===== config.mk =====
export PLATFORM = ihp-sg13g2
export DESIGN_NAME = fifo8x9_ctrl_flat
export DESIGN_NICKNAME = d
export VERILOG_FILES = /design/src/rtl/fifo8x9_pkg.sv /design/src/rtl/fifo8x9_if.sv /design/src/rtl/fifo8x9_ptr_side.sv /design/src/rtl/fifo8x9_ctrl.sv /design/src/flat_wrapper.sv
export SDC_FILE = /design/constraint.sdc
export NUM_CORES = 1
export LEC_CHECK = 0
export BUFFER_PORTS_ARGS = -buffer_cell sg13g2_buf_2
export CAP_MARGIN = 20
export CORE_AREA = 24 24 87 90
export DETAILED_ROUTE_END_ITERATION = 7
export DIE_AREA = 0 0 111 114
export PLACE_DENSITY = 0.79
export SLEW_MARGIN = 10
export SYNTH_ARGS = -nofsm -noshare
export SYNTH_HDL_FRONTEND = slang
export SYNTH_HIERARCHICAL = 1
export SYNTH_SLANG_ARGS = --single-unit

===== constraint.sdc =====
create_clock -name clk -period 3.4 [get_ports clk]
set_clock_uncertainty 0.15 [all_clocks]
set_input_delay 0.34 -clock clk [delete_from_list [all_inputs] [get_ports clk]]
set_output_delay 0.34 -clock clk [all_outputs]
set_load 0.005 [all_outputs]

===== src/rtl/fifo8x9_pkg.sv =====
// Shared sizing, FSM states and storage strobe bundle
// for the FIFO8x9 control stage.
package fifo8x9_pkg;

    localparam int DEPTH      = 8;
    localparam int PTR_W      = 3;
    localparam int CNT_W      = 4;
    localparam int AFULL_LVL  = 6;
    localparam int AEMPTY_LVL = 2;

    typedef enum logic {
        INIT,
        RUN
    } state_t;

    typedef struct packed {
        logic en;
        logic inc;
        logic clr;
    } strobe_t;

endpackage


===== src/rtl/fifo8x9_if.sv =====
// Handshake, storage strobe and status bundle between
// the FIFO8x9 control stage and its users.
interface fifo8x9_if;
    import fifo8x9_pkg::*;

    logic             push_req;
    logic             push_ready;
    logic             pop_req;
    logic             pop_ready;
    logic             flush;
    logic             err_clr;
    logic             wren;
    logic             WrInc;
    logic             WrPtrClr;
    logic             rden;
    logic             RdInc;
    logic             RdPtrClr;
    logic             rd_valid;
    logic [CNT_W-1:0] count;
    logic             full;
    logic             empty;
    logic             almost_full;
    logic             almost_empty;
    logic             overflow;
    logic             underflow;

    modport master (
        output push_req, pop_req, flush, err_clr,
        input  push_ready, pop_ready,
        input  wren, WrInc, WrPtrClr,
        input  rden, RdInc, RdPtrClr,
        input  rd_valid, count, full, empty,
        input  almost_full, almost_empty,
        input  overflow, underflow
    );

    modport slave (
        input  push_req, pop_req, flush, err_clr,
        output push_ready, pop_ready,
        output wren, WrInc, WrPtrClr,
        output rden, RdInc, RdPtrClr,
        output rd_valid, count, full, empty,
        output almost_full, almost_empty,
        output overflow, underflow
    );

endinterface


===== src/rtl/fifo8x9_ptr_side.sv =====
// One side (write or read) of the storage pointer mirror:
// pointer, wrap pending bit and strobe generation.
module fifo_ptr_side
    import fifo8x9_pkg::*;
(
    input  logic    clk,
    input  logic    rst,
    input  logic    init,
    input  logic    flush,
    input  logic    fire,
    output logic    pend,
    output strobe_t stb
);

    localparam logic [PTR_W-1:0] LAST = PTR_W'(DEPTH - 1);

    logic [PTR_W-1:0] ptr;

    // The storage pointer cannot wrap, so the last slot
    // holds it and the clear is issued on the next cycle.
    always_comb begin
        stb     = '0;
        stb.en  = fire;
        stb.inc = fire && (ptr != LAST);
        stb.clr = init || pend;
    end

    always_ff @(posedge clk) begin
        if (rst || init || flush) begin
            ptr  <= '0;
            pend <= 1'b0;
        end else if (pend) begin
            ptr  <= '0;
            pend <= 1'b0;
        end else if (fire) begin
            if (ptr == LAST) begin
                pend <= 1'b1;
            end else begin
                ptr <= ptr + 1'b1;
            end
        end
    end

endmodule


===== src/rtl/fifo8x9_ctrl.sv =====
// Control stage for the 8x9 FIFO storage: handshakes,
// occupancy, flags, sticky errors and pointer wrap.
module fifo8x9_ctrl
    import fifo8x9_pkg::*;
(
    input  logic     clk,
    input  logic     rst,
    fifo8x9_if.slave bus
);

    state_t           state;
    state_t           state_n;
    logic             run;
    logic             push_ready;
    logic             pop_ready;
    logic             push_fire;
    logic             pop_fire;
    logic             wpend;
    logic             rpend;
    strobe_t          wstb;
    strobe_t          rstb;
    logic [CNT_W-1:0] count_q;
    logic [CNT_W-1:0] count_n;
    logic             full_q;
    logic             empty_q;
    logic             afull_q;
    logic             aempty_q;
    logic             rd_valid_q;
    logic             ovf_q;
    logic             unf_q;
    logic             ovf_evt;
    logic             unf_evt;

    always_ff @(posedge clk) begin
        if (rst) begin
            state <= INIT;
        end else begin
            state <= state_n;
        end
    end

    always_comb begin
        state_n    = state;
        push_ready = 1'b0;
        pop_ready  = 1'b0;
        unique case (state)
            INIT: state_n = RUN;
            RUN: begin
                if (bus.flush) state_n = INIT;
                push_ready = !full_q && !wpend && !bus.flush;
                pop_ready  = !empty_q && !rpend && !bus.flush;
            end
            default: state_n = INIT;
        endcase
    end

    assign run       = (state == RUN);
    assign push_fire = bus.push_req && push_ready;
    assign pop_fire  = bus.pop_req && pop_ready;
    assign ovf_evt   = run && !bus.flush
                       && bus.push_req && !push_ready;
    assign unf_evt   = !bus.flush && bus.pop_req && empty_q;

    fifo_ptr_side u_wr (
        .clk   (clk),
        .rst   (rst),
        .init  (!run),
        .flush (bus.flush),
        .fire  (push_fire),
        .pend  (wpend),
        .stb   (wstb)
    );

    fifo_ptr_side u_rd (
        .clk   (clk),
        .rst   (rst),
        .init  (!run),
        .flush (bus.flush),
        .fire  (pop_fire),
        .pend  (rpend),
        .stb   (rstb)
    );

    always_comb begin
        count_n = count_q;
        if (!run || bus.flush) begin
            count_n = '0;
        end else if (push_fire && !pop_fire) begin
            count_n = count_q + 1'b1;
        end else if (pop_fire && !push_fire) begin
            count_n = count_q - 1'b1;
        end
    end

    // Flags are registered from the next count so they
    // line up with count itself.
    always_ff @(posedge clk) begin
        if (rst) begin
            count_q    <= '0;
            full_q     <= 1'b0;
            empty_q    <= 1'b1;
            afull_q    <= 1'b0;
            aempty_q   <= 1'b1;
            rd_valid_q <= 1'b0;
            ovf_q      <= 1'b0;
            unf_q      <= 1'b0;
        end else begin
            count_q    <= count_n;
            full_q     <= (count_n == CNT_W'(DEPTH));
            empty_q    <= (count_n == '0);
            afull_q    <= (count_n >= CNT_W'(AFULL_LVL));
            aempty_q   <= (count_n <= CNT_W'(AEMPTY_LVL));
            rd_valid_q <= pop_fire;
            ovf_q      <= ovf_evt || (ovf_q && !bus.err_clr);
            unf_q      <= unf_evt || (unf_q && !bus.err_clr);
        end
    end

    assign bus.push_ready   = push_ready;
    assign bus.pop_ready    = pop_ready;
    assign bus.wren         = wstb.en;
    assign bus.WrInc        = wstb.inc;
    assign bus.WrPtrClr     = wstb.clr;
    assign bus.rden         = rstb.en;
    assign bus.RdInc        = rstb.inc;
    assign bus.RdPtrClr     = rstb.clr;
    assign bus.rd_valid     = rd_valid_q;
    assign bus.count        = count_q;
    assign bus.full         = full_q;
    assign bus.empty        = empty_q;
    assign bus.almost_full  = afull_q;
    assign bus.almost_empty = aempty_q;
    assign bus.overflow     = ovf_q;
    assign bus.underflow    = unf_q;

endmodule


===== src/flat_wrapper.sv =====
// flat-port wrapper written by rule: the top's interface ports become plain ports
module fifo8x9_ctrl_flat import fifo8x9_pkg::*;
  (clk, rst, bus_push_req, bus_pop_req, bus_flush, bus_err_clr, bus_push_ready, bus_pop_ready, bus_wren, bus_WrInc, bus_WrPtrClr, bus_rden, bus_RdInc, bus_RdPtrClr, bus_rd_valid, bus_count, bus_full, bus_empty, bus_almost_full, bus_almost_empty, bus_overflow, bus_underflow);
  fifo8x9_if bus_i ();
  input  logic clk;
  input  logic rst;
  input wire logic [$bits(bus_i.push_req)-1:0] bus_push_req;
  input wire logic [$bits(bus_i.pop_req)-1:0] bus_pop_req;
  input wire logic [$bits(bus_i.flush)-1:0] bus_flush;
  input wire logic [$bits(bus_i.err_clr)-1:0] bus_err_clr;
  output wire logic [$bits(bus_i.push_ready)-1:0] bus_push_ready;
  output wire logic [$bits(bus_i.pop_ready)-1:0] bus_pop_ready;
  output wire logic [$bits(bus_i.wren)-1:0] bus_wren;
  output wire logic [$bits(bus_i.WrInc)-1:0] bus_WrInc;
  output wire logic [$bits(bus_i.WrPtrClr)-1:0] bus_WrPtrClr;
  output wire logic [$bits(bus_i.rden)-1:0] bus_rden;
  output wire logic [$bits(bus_i.RdInc)-1:0] bus_RdInc;
  output wire logic [$bits(bus_i.RdPtrClr)-1:0] bus_RdPtrClr;
  output wire logic [$bits(bus_i.rd_valid)-1:0] bus_rd_valid;
  output wire logic [$bits(bus_i.count)-1:0] bus_count;
  output wire logic [$bits(bus_i.full)-1:0] bus_full;
  output wire logic [$bits(bus_i.empty)-1:0] bus_empty;
  output wire logic [$bits(bus_i.almost_full)-1:0] bus_almost_full;
  output wire logic [$bits(bus_i.almost_empty)-1:0] bus_almost_empty;
  output wire logic [$bits(bus_i.overflow)-1:0] bus_overflow;
  output wire logic [$bits(bus_i.underflow)-1:0] bus_underflow;
  assign bus_i.push_req = bus_push_req;
  assign bus_i.pop_req = bus_pop_req;
  assign bus_i.flush = bus_flush;
  assign bus_i.err_clr = bus_err_clr;
  assign bus_push_ready = bus_i.push_ready;
  assign bus_pop_ready = bus_i.pop_ready;
  assign bus_wren = bus_i.wren;
  assign bus_WrInc = bus_i.WrInc;
  assign bus_WrPtrClr = bus_i.WrPtrClr;
  assign bus_rden = bus_i.rden;
  assign bus_RdInc = bus_i.RdInc;
  assign bus_RdPtrClr = bus_i.RdPtrClr;
  assign bus_rd_valid = bus_i.rd_valid;
  assign bus_count = bus_i.count;
  assign bus_full = bus_i.full;
  assign bus_empty = bus_i.empty;
  assign bus_almost_full = bus_i.almost_full;
  assign bus_almost_empty = bus_i.almost_empty;
  assign bus_overflow = bus_i.overflow;
  assign bus_underflow = bus_i.underflow;
  fifo8x9_ctrl u_core (.clk(clk), .rst(rst), .bus(bus_i));
endmodule

* After elaboration in Yosys (flattened, before gate mapping)
Index checks and enable logic that the tools add are counted.
** Storage, ports and cells
- RAM bits :: 0
- Output and inout port bits :: 19
- Bits in latches :: 0
- Memory bits (read-only) :: 0
- Memories kept :: 0
- Register bits :: 20
** Operators by class
- $add $sub $neg :: 4
- Magnitude comparators :: 2
- Div/mod/pow operators :: 0
- Bitwise gates (word level) :: 5
- Multiplexer cells :: 9
- Multiply operators :: 0
- Shifts and indexed selects :: 0
- Equality and inequality tests :: 5
- Reductions and logical operators :: 41
** Operators with widths (number)
- logical AND 1 bit :: 17
- 2-to-1 mux 4 bit :: 3
- zero test 1 bit :: 10
- logical OR 1 bit :: 7
- adder 3 x 1 -> 3 bit, second input constant :: 2
- equality test 3 bit, second input constant :: 2
- inequality test 3 bit, second input constant :: 2
- OR reduction 3 bit :: 2
- 2-to-1 mux 1 bit :: 5
- inverter 1 bit :: 5
- adder 4 x 1 -> 4 bit, second input constant :: 1
- equality test 4 bit, second input constant :: 1
- >= comparator 4 x 3 -> 1 bit, second input constant :: 1
- less-or-equal comparator 4 x 2 -> 1 bit, second input constant :: 1
- zero test 4 bit :: 1
- AND reduction 2 bit :: 2
- OR reduction 2 bit :: 2
- subtractor 4 x 1 -> 4 bit, second input constant :: 1
- case mux 1 bit (2 select lines) :: 1

* Depth between registers and ports, before layout
Gate-level depths: netlist (run 1).
- Depth after elaboration :: 11
- Mapped depth :: 8
- Mapped depth without buffers :: 7

* By module
Netlist (run 1), hierarchy kept.
** Modules (own cells, without submodules)
- fifo8x9_ctrl :: cells an instance 91, times used 1, area an instance 1342.6 um^2
- fifo_ptr_side :: cells an instance 23, times used 2, area an instance 377.4 um^2

* Worst setup path after synthesis (run 1)
OpenSTA, ideal clock, no wires.
- Path kind :: input port to flip-flop
- Start :: in bus_flush
- End :: reg u_core.empty_q (netlist: u_core/bus.empty)
- Path slack :: 1.972 ns
- Setup time :: 0.126 ns
- Data required time :: 3.124 ns
- Arrival :: 1.152 ns
- Stages :: 7
- Cells stage by stage :: nor2b_2 nand3_1 inv_4 xnor2_1 inv_2 a221oi_1 nor2_1
** On the way
- Cells in the longest elaborated chain, start to end :: 10
- Elaborated cells on any way between the ends :: 16
- Classes of those cells :: mux: 5; reduce/logical: 11
** Ends and longest elaborated chain
- start, declared :: RTL line flat_wrapper.sv:9 : input wire logic [$bits(bus_i.flush)-1:0] bus_flush;
- zero test 1 bit * :: RTL line fifo8x9_ctrl.sv:50 : push_ready = !full_q && !wpend && !bus.flush;
- logical AND 1 bit * :: RTL line fifo8x9_ctrl.sv:50
- 2-to-1 mux 1 bit * :: RTL line fifo8x9_ctrl.sv:46 : unique case (state)
- logical AND 1 bit * :: RTL line fifo8x9_ctrl.sv:58 : assign push_fire = bus.push_req && push_ready;
- named net u_core.push_fire :: RTL line fifo8x9_ctrl.sv:16 : logic push_fire;
- zero test 1 bit :: RTL line fifo8x9_ctrl.sv:90 : end else if (pop_fire && !push_fire) begin
- logical AND 1 bit :: RTL line fifo8x9_ctrl.sv:90
- 2-to-1 mux 4 bit :: RTL line fifo8x9_ctrl.sv:90
- 2-to-1 mux 4 bit * :: RTL line fifo8x9_ctrl.sv:88 : end else if (push_fire && !pop_fire) begin
- 2-to-1 mux 4 bit * :: RTL line fifo8x9_ctrl.sv:86 : if (!run || bus.flush) begin
- zero test 4 bit * :: RTL line fifo8x9_ctrl.sv:110 : empty_q <= (count_n == '0);
- end signal, assigned :: RTL line fifo8x9_ctrl.sv:110
- end, declared :: RTL line fifo8x9_ctrl.sv:25 : logic empty_q;
The timed path passes the listed nets; every way through them passes the cells marked *.
A chain may end at the register's enable or synchronous reset.

* Final worst setup path (run 1)
- Start :: reg u_core.state (netlist: u_core/run)
- End :: out bus_RdInc
** On the way
- Cells in the longest elaborated chain, start to end :: 3
** Ends and longest elaborated chain
- start, declared :: RTL line fifo8x9_ctrl.sv:11 : state_t state;
- start signal, assigned :: RTL line fifo8x9_ctrl.sv:38 : state <= state_n;
- 2-to-1 mux 1 bit :: RTL line fifo8x9_ctrl.sv:46
- logical AND 1 bit :: RTL line fifo8x9_ctrl.sv:59 : assign pop_fire = bus.pop_req && pop_ready;
- logical AND 1 bit :: RTL line fifo8x9_ptr_side.sv:24 : stb.inc = fire && (ptr != LAST);
- end, declared :: RTL line flat_wrapper.sv:17 : output wire logic [$bits(bus_i.RdInc)-1:0] bus_RdInc;
Every way passes these cells.

==> results.cfg, run 1 <==
[clock_network]
cts_tree = done
cts_resized = 0
cts_setup_buffers = 0
cts_buffers = 5
ctsHtreeMaxLevel = 2
clk_latency_ns = 0.19
clockBufferDepth = 2
holdBufCountCts = 0
root_buffer = buf_2
clk_pin_slew_ns = 0.06
clock_sinks = 20

[global_routing]
grt_use_metal4_pct = 0.0771
grt_use_total_pct = 4.55
grtUsagemetal3_pct = 6.71
antenna_found_initial = 0
overflow = 0
metal2_usage_pct = 12.2
grt_pass1_wl_um = 6210
grt_start_max_net_pins = 9
grt_pass1_vias = 1023
grt.busiest_layer = Metal2

[route]
routed_wl_um = 3900
first_pass_iters = 4
drt-initial-drc-count = 164
vias = 1045
viasPerCell = 5.68
ant_nets = 0
drcViolationCount = 0
wl_per_cell_um = 21.2

[worst_setup_path]
start_kind = flop
worst-r2r-cell-count = 6
critPathArrivalTime_ns = 1.42
end_kind = output pin
worstSetupStartpoint = u_core/run
crit_required_ns = 2.91
crit_slowest_cell = nand3_1
crit_path_end = bus_RdInc
regToRegEndpoint = u_core/bus.count[3]
r2r_slack_ns = 1.77
slowest_delay_ns = 0.28
worst-path-stages = 6
r2r_start = u_core/run
critPathBufInv = 3
path_max_fanout = 7
path_cells = nor2b_2, nand3_1, inv_1, buf_1, and2_1, buf_2
path_delay_family = simple AND/OR/NAND/NOR gates
critPathKind = reg2out

[die]
boundaryPins = 25
die_area_um2 = 12700
rows = 16
tapCellCount = 0
start_util_pct = 55.2
fp.dieW_um = 111
core-area_um2 = 3800
die_h_um = 114

[synthesis]
mappedNetlistArea_um2 = 2100
yosysTopAreaCellShare_pct = 46.7
synth.area.top_cells = dfrbpq_1 (47%), a21oi_1 (5.6%), nor2_1 (5.2%), nor3_2 (4.7%), nand3_1 (3.9%)
synthCells = 137
synth_cell_types = 28
syn_area_per_cell_um2 = 15.3
synth_common_cells = dfrbpq_1 (20), nor2_1 (15), a21oi_1 (13)
yosys.area.top_type = dfrbpq_1
yosys.cell_count.top_type = dfrbpq_1
ys_seq_area_share_pct = 46.7
yosysWarnings = 6
synthFlopType = dfrbpq_1
ys_ff_latch = 20

[layout]
nets = 192
drive_gt1_share_pct = 22.3
fillers = 194
areaGrowthSynthToFinish_pct = 18.7
multi_input_area_um2 = 973
diodes = 0
seq_area_um2 = 980
fin_area_um2 = 2490
largest_reg_flops = 4

[timing]
finalHoldViolations = 0
setup_viol = 0
relSlewSlack_pct = 85.4
period_minus_slack_ns = 1.91
tightest_slew_ns = 0.365
drv_fanout = 0
finalSetupTns_ns = 0
finalCritPeriodShare_pct = 56.2
grt_setup_unrepaired = no
drv_slew = 0
max_freq_ghz = 0.524

[power]
netSwitchingPower_uw = 60.8
combPwrFrac_pct = 5.1
internal_power_uw = 353
p_per_area_nw_per_um2 = 166
max-vdd-ir-drop_uv = 1170
sw_frac_of_total_pct = 14.7
clock_power_share_pct = 18.5
leakage_uw = 0.0918
p_seq_share_pct = 76.3

[run]
cap_violations = 0

[placement]
place.gp.congestion = 0.564
place_area_um2 = 2440
placement.io_buffers = 24
dp_hpwl_um = 3170

[min_path]
hold_class = reg2reg

[run_status]
status = finished clean
cell usage in the layout, fill, tap and decap left out, drive strengths merged:
| cell type | n |
|---|---|
| nand2 | 6 |
| tiehi | 20 |
| a21oi | 13 |
| a221oi | 3 |
| mux2 | 3 |
| a22oi | 1 |
| nand4 | 2 |
| or2 | 3 |
| o21ai | 4 |
| nor3 | 11 |
| nand2b | 4 |
| or3 | 2 |
| nor2 | 16 |
| nand3b | 2 |
| inv | 13 |
| buf | 36 |
| xnor2 | 5 |
| dfrbpq | 20 |
| nor4 | 3 |
| nor2b | 2 |
| nand3 | 9 |
| and2 | 6 |
per-layer routing:
layer   share of wire (%)  up-vias  wire, µm
Metal1                  -      555         -
Metal2                 52      447      2030
Metal3                 44       43      1710
Metal4                4.1        0       160
Metal5                  0        -         0
power groups by stage:
stage / Clock [µW] / Sequential [µW] / Combinational (µW)
floorplan: 0 / 321 / 12.1
global placement: 0 / 321 / 20.4
detailed placement: 0 / 321 / 20.9
CTS: 80.6 / 315 / 21.0
global route: 91.4 / 315 / 23.6
finish: 76.7 / 316 / 21.2
metrics by stage:
stage | instances | hold slack (ns) | util [%] | total power, µW | setup slack (ns)
after global routing | 184 | 0.130 | 65.5 | 430 | 1.33
after detailed placement | 179 | 0.134 | 64.3 | 342 | 1.55
final | 184 | 0.146 | 65.5 | 413 | 1.49
after CTS | 184 | 0.147 | 65.5 | 417 | 1.49
after floorplan | 154 | 0.106 | - | 333 | 1.97
after global placement | 179 | 0.139 | 64.3 | 341 | 1.66
cell families (layout without fill, tap and decap cells):
logic type	count (synthesis)	in the layout	synth area share [%]
buffers and inverters	19	49	5.88
xor gates and xnor gates	5	5	3.46
and+or+nand+nor	66	66	30.4
other	3	20	1.04
muxes	3	3	2.60
DFF	20	20	46.7
AOI/OAI and AO/OA	21	21	9.95
how the worst min path moves through the flow:
stage	endpoint	cells after the start	start
after CTS	u_core/run	2	rst
after global placement	u_core/bus.overflow	2	u_core/bus.overflow
after global routing	u_core/run	2	rst
final	u_core/run	1	u_core/run
after detailed placement	u_core/run	1	u_core/run
after floorplan	u_core/run	1	u_core/run
area by class of cell:
class,instances,area share (%)
Timing Repair Buffer,31,10.8
Inverter,13,3.13
Sequential cell,20,39.4
Tie cell,20,5.83
Multi-Input combinational cell,95,39.1
Clock buffer,5,1.82
(Power assumes the default switching activity.)
==> run 2, diff against run 1 <==
--- a/config.mk
+++ b/config.mk
@@ -7,10 +7,10 @@
 export LEC_CHECK = 0
 export BUFFER_PORTS_ARGS = -buffer_cell sg13g2_buf_2
 export CAP_MARGIN = 20
-export CORE_AREA = 24 24 87 90
+export CORE_MARGIN = 24
+export CORE_UTILIZATION = 49
 export DETAILED_ROUTE_END_ITERATION = 7
-export DIE_AREA = 0 0 111 114
-export PLACE_DENSITY = 0.79
+export PLACE_DENSITY = 0.76
 export SLEW_MARGIN = 10
 export SYNTH_ARGS = -nofsm -noshare
 export SYNTH_HDL_FRONTEND = slang
==> constraint.sdc (replaced) <==
create_clock -name clk -period 1.7 [get_ports clk]
set_clock_uncertainty 0.15 [all_clocks]
set_input_delay 0.17 -clock clk [delete_from_list [all_inputs] [get_ports clk]]
set_output_delay 0.17 -clock clk [all_outputs]
set_load 0.005 [all_outputs]
==> results.cfg, run 2 (synthesized netlist as in run 1, its figures left out) <==
[route]
drcViolationCount = 0
first_pass_iters = 4
wl_per_cell_um = 20.8
routed_wl_um = 4020
ant_nets = 0
drt-initial-drc-count = 102
vias = 1056
viasPerCell = 5.47

[die]
core-area_um2 = 3950
die_h_um = 113
tapCellCount = 0
die_area_um2 = 12900
fp.dieW_um = 113
rows = 16
start_util_pct = 53.1
boundaryPins = 25

[timing]
finalSetupTns_ns = 0
max_freq_ghz = 0.636
finalHoldViolations = 0
drv_fanout = 0
tightest_slew_ns = 0.352
grt_setup_unrepaired = no
worst_slack_ns = 0.127
relSlewSlack_pct = 86.0
period_minus_slack_ns = 1.57
setup_viol = 0
finalCritPeriodShare_pct = 92.6
drv_slew = 0

[layout]
layout_common_cells = buf_2 (30), dfrbpq_1 (20), tiehi (20)
fillers = 217
largest_reg_flops = 4
final_cells = 193
drive_gt1_share_pct = 22.8
final_common_cell = buf_2
diodes = 0
nets = 201
areaGrowthSynthToFinish_pct = 23.2

[power]
sw_frac_of_total_pct = 15.3
p_per_area_nw_per_um2 = 324
leakage_uw = 0.0945
combPwrFrac_pct = 5.6
internal_power_uw = 709
max-vdd-ir-drop_uv = 2860
netSwitchingPower_uw = 128
clock_power_share_pct = 19.0
p_seq_share_pct = 75.4

[clock_network]
root_buffer = buf_2
clk_latency_ns = 0.20
cts_tree = done
clockBufferDepth = 2
clock_sinks = 20
clk_pin_slew_ns = 0.06
cts_buffers = 5
ctsHtreeMaxLevel = 2

[min_path]
min_path_cells = 3
hold_class = in2reg

[worst_setup_path]
critPathArrivalTime_ns = 1.48
slowest_delay_ns = 0.21
start_kind = flop
path_max_fanout = 6
crit_required_ns = 1.61
end_kind = flop
crit_top_cell = buf_1
critPathKind = reg2reg
crit_slowest_cell = dfrbpq_1
path_cells = nor2b_2, nand3_1, buf_1, buf_1, xnor2_1, inv_2, nand4_1, a21oi_1
worst-r2r-cell-count = 8

[run]
cap_violations = 0

[placement]
placement.io_buffers = 24
place_inst = 181
dp_hpwl_um = 3180
place.gp.congestion = 0.502
post-place-ws_ns = 0.194

[global_routing]
grt_start_max_net_pins = 9
antenna_found_initial = 0
grt_pass1_wl_um = 6230
grt_use_total_pct = 4.46
grt_pass1_vias = 1027
overflow = 0

[run_status]
status = finished clean
-- run 2: layout make-up --
type	instances	area [µm²]	area share, %
multi-input cells	95	973	37.6
inverters	13	79.8	3.09
repair buffers	40	361	14.0
flip-flops and latches	20	980	37.9
tie cells	20	145	5.62
clock buffers	5	45.4	1.76
-- run 2: path summary, 6_finish.rpt --
| kind | start | endpoint | slack [ns] |
|---|---|---|---|
| setup / recovery | u_core/run | u_core/bus.full | 0.13 |
| hold reg to reg | u_core/bus.underflow | u_core/bus.underflow | 0.15 |
| setup reg to reg | u_core/run | u_core/bus.full | 0.13 |
| hold / removal | bus_pop_req | u_core/bus.underflow | 0.03 |
-- run 2: repair_timing --
| action | in CTS | in global routing |
|---|---|---|
| setup buffers | 0 | 5 |
| resized for setup | 0 | 1 |
| hold endpoints to repair | 4 | 1 |
| setup endpoints to repair | 0 | 2 |
| hold buffers | 1 | 1 |
-- run 2: critical path, delay by kind of cell, from the launching register on --
family | cells | cell delay, ns
and+or+nand+nor | 3 | 0.51
AOI/OAI and AO/OA | 1 | 0.12
DFF | 1 | 0.21
buffers and inverters | 3 | 0.28
xor gates and xnor gates | 1 | 0.18
-- run 2: metal layers --
metal   up-vias  wire [µm]  track usage (%)
Metal5        -          0                0
Metal4        0        133                0
Metal3       25       1770             6.97
Metal2      461       2110             11.4
Metal1      570          -                -
-- run 2: metrics by stage --
stage	hold slack [ns]	cell area [µm²]	power, µW	utilization [%]
2_1_floorplan	0.0727	2220	665	-
3_3_place_gp	0.127	2460	682	62.3
3_5_place_dp	0.139	2460	683	62.3
4_1_cts	0.00453	2520	838	63.9
5_1_grt	0.0119	2580	865	65.4
6_report	0.0266	2580	837	65.4
-- run 2: power groups by stage --
stage / combinational, µW / clock (µW) / sequential [µW]
final: 47.0 / 159 / 631
after global routing: 51.9 / 184 / 629
after CTS: 43.4 / 164 / 630
after detailed placement: 41.9 / 0 / 642
after global placement: 40.9 / 0 / 642
after floorplan: 24.2 / 0 / 641
==> run 3, diff against run 2 <==
--- a/config.mk
+++ b/config.mk
@@ -8,11 +8,10 @@
 export BUFFER_PORTS_ARGS = -buffer_cell sg13g2_buf_2
 export CAP_MARGIN = 20
 export CORE_MARGIN = 24
-export CORE_UTILIZATION = 49
+export CORE_UTILIZATION = 48
 export DETAILED_ROUTE_END_ITERATION = 7
 export PLACE_DENSITY = 0.76
 export SLEW_MARGIN = 10
 export SYNTH_ARGS = -nofsm -noshare
 export SYNTH_HDL_FRONTEND = slang
-export SYNTH_HIERARCHICAL = 1
 export SYNTH_SLANG_ARGS = --single-unit
==> results.cfg, run 3 <==
[die]
start_util_pct = 53.5
rows = 15
die_area_um2 = 12300
tapCellCount = 0
die_h_um = 111
boundaryPins = 25
fp.dieW_um = 111
core-area_um2 = 3540

[route]
vias = 1006
top_layer_used = Metal4
drcViolationCount = 0
ant_nets = 0
wl_metal3_um = 1730
viasPerCell = 5.82
first_pass_iters = 4
drt-initial-drc-count = 181
metal2_length_um = 2010
wl_per_cell_um = 23.1
wl_metal4_um = 258
routed_wl_um = 3990

[timing]
drv_slew = 0
period_minus_slack_ns = 1.52
worst_slack_ns = 0.179
finalCritPeriodShare_pct = 89.5
setup_viol = 0
drv_fanout = 0
grt_setup_unrepaired = no
tightest_slew_ns = 0.224
relSlewSlack_pct = 91.1
max_freq_ghz = 0.657
finalSetupTns_ns = 0
finalHoldViolations = 0

[worst_setup_path]
worstSetupStartpoint = u_core.run
worst-path-stages = 7
regToRegEndpoint = u_core.bus.empty
critPathBufInv = 4
r2r_slack_ns = 0.21
critPathArrivalTime_ns = 1.20
end_kind = output pin
start_kind = flop
crit_required_ns = 1.38
critPathKind = reg2out
path_max_fanout = 8
worst-r2r-cell-count = 7
path_cells = nor2b_2, nand3_1, buf_4, inv_4, buf_1, and2_1, buf_2
slowest_delay_ns = 0.23
crit_path_end = bus_WrInc
crit_slowest_cell = dfrbpq_1
path_delay_family = simple AND/OR/NAND/NOR gates
r2r_start = u_core.run

[placement]
place.gp.congestion = 0.500
post-place-ws_ns = 0.137
placement.io_buffers = 24
dp_hpwl_um = 3100

[synthesis]
synth.area.top_cells = dfrbpq_1 (52%), nor2_1 (4.6%), nand3_1 (4.3%), nor3_1 (3.8%), a21oi_1 (3.4%)
mappedNetlistArea_um2 = 1890
synthFlopType = dfrbpq_1
ys_ff_latch = 20
yosysWarnings = 1
synth_common_cells = dfrbpq_1 (20), nor2_1 (12), nand3_1 (9)
synthCells = 117
yosys.cell_count.top_type = dfrbpq_1
ys_seq_area_share_pct = 51.7
syn_area_per_cell_um2 = 16.2
yosysTopAreaCellShare_pct = 51.7
synth_cell_types = 28
yosys.area.top_type = dfrbpq_1

[global_routing]
grt_start_max_net_pins = 9
grt_pass1_wl_um = 6300
antenna_found_initial = 0
grt_pass1_vias = 952
grt_use_total_pct = 4.74
overflow = 0

[clock_network]
clk_latency_ns = 0.20
clk_pin_slew_ns = 0.07
cts_buffers = 5
clockBufferDepth = 2
clock_sinks = 20
root_buffer = buf_2
cts_tree = done
ctsHtreeMaxLevel = 2

[layout]
nets = 181
drive_gt1_share_pct = 19.7
diodes = 0
final_common_cell = buf_2
areaGrowthSynthToFinish_pct = 25.3
largest_reg_flops = 4
layout_common_cells = buf_2 (29), dfrbpq_1 (20), tiehi (20)

[min_path]
hold_class = in2reg
holdCritStartpoint = bus_push_req

[run]
cap_violations = 0

[power]
leakage_uw = 0.0848
p_per_area_nw_per_um2 = 351
max-vdd-ir-drop_uv = 2600

[run_status]
status = finished clean
[run 3: changes by cell type after synthesis, sizes merged, moves of 3 or more]
cell	delta
nor2	-4
a21oi	-6
inv	-6
nor3	-3
o21ai	+3
nand2b	+3
[run 3: cell type report]
type	count	area (µm²)
clock buffer	5	45.4
fill	175	1160
inverter	7	45.4
multi-input combinational	84	811
sequential	20	980
tie	20	145
timing repair buffer	37	347
[run 3: power breakdown]
part	total (µW)	internal, µW	switching [µW]
sequential	631	629	2.12
clock	159	58.6	100
combinational	43.2	19.7	23.5
total	832	707	126
[run 3: worst min path at each step]
stage	depth (start not counted)	slack, ns	end
floorplan	1	0.07	u_core.bus.overflow
global placement	2	0.14	u_core.bus.underflow
detailed placement	2	0.15	u_core.u_rd.pend
CTS	3	0.01	u_core.bus.overflow
global route	3	0.009	u_core.bus.overflow
finish	3	0.01	u_core.bus.overflow
[run 3: repair_timing]
item,in CTS,in global routing
hold endpoints to repair,4,0
setup endpoints to repair,0,6
hold buffers,3,0
resized for setup,0,1
setup buffers,0,3
[run 3: per-layer routing]
layer | up-vias | global-route usage (%)
Metal1 | 515 | -
Metal3 | 60 | 7.10
Metal4 | 0 | 0.0384
Metal2 | 431 | 12.5
Metal5 | - | 0
[run 3: stage by stage]
stage | util [%] | area [µm²] | std cells | hold slack (ns) | power, µW
6_report | 67.1 | 2370 | 173 | 0.0123 | 832
4_1_cts | 66.2 | 2340 | 170 | 0.0129 | 836
3_3_place_gp | 63.5 | 2250 | 162 | 0.141 | 676
3_5_place_dp | 63.5 | 2250 | 162 | 0.145 | 678
5_1_grt | 67.1 | 2370 | 173 | 0.00919 | 866
2_1_floorplan | - | 2030 | 136 | 0.0727 | 661
[run 3: worst min-delay path: cells and delay by family]
family	cells	cell delay, ns
buffers and inverters	1	0.07
AOI/OAI and AO/OA	1	0.05
and+or+nand+nor	1	0.04
[run 3: logic make-up (layout without fill, tap and decap cells)]
| family | count (synthesis) | after routing | share of synthesized area [%] |
|---|---|---|---|
| xor+xnor | 5 | 5 | 3.83 |
| mux | 1 | 1 | 0.958 |
| flops | 20 | 20 | 51.7 |
| buf+inv | 12 | 49 | 5.08 |
| other cells | 1 | 20 | 0.383 |
| simple gates | 60 | 60 | 28.8 |
| compound gates | 18 | 18 | 9.19 |
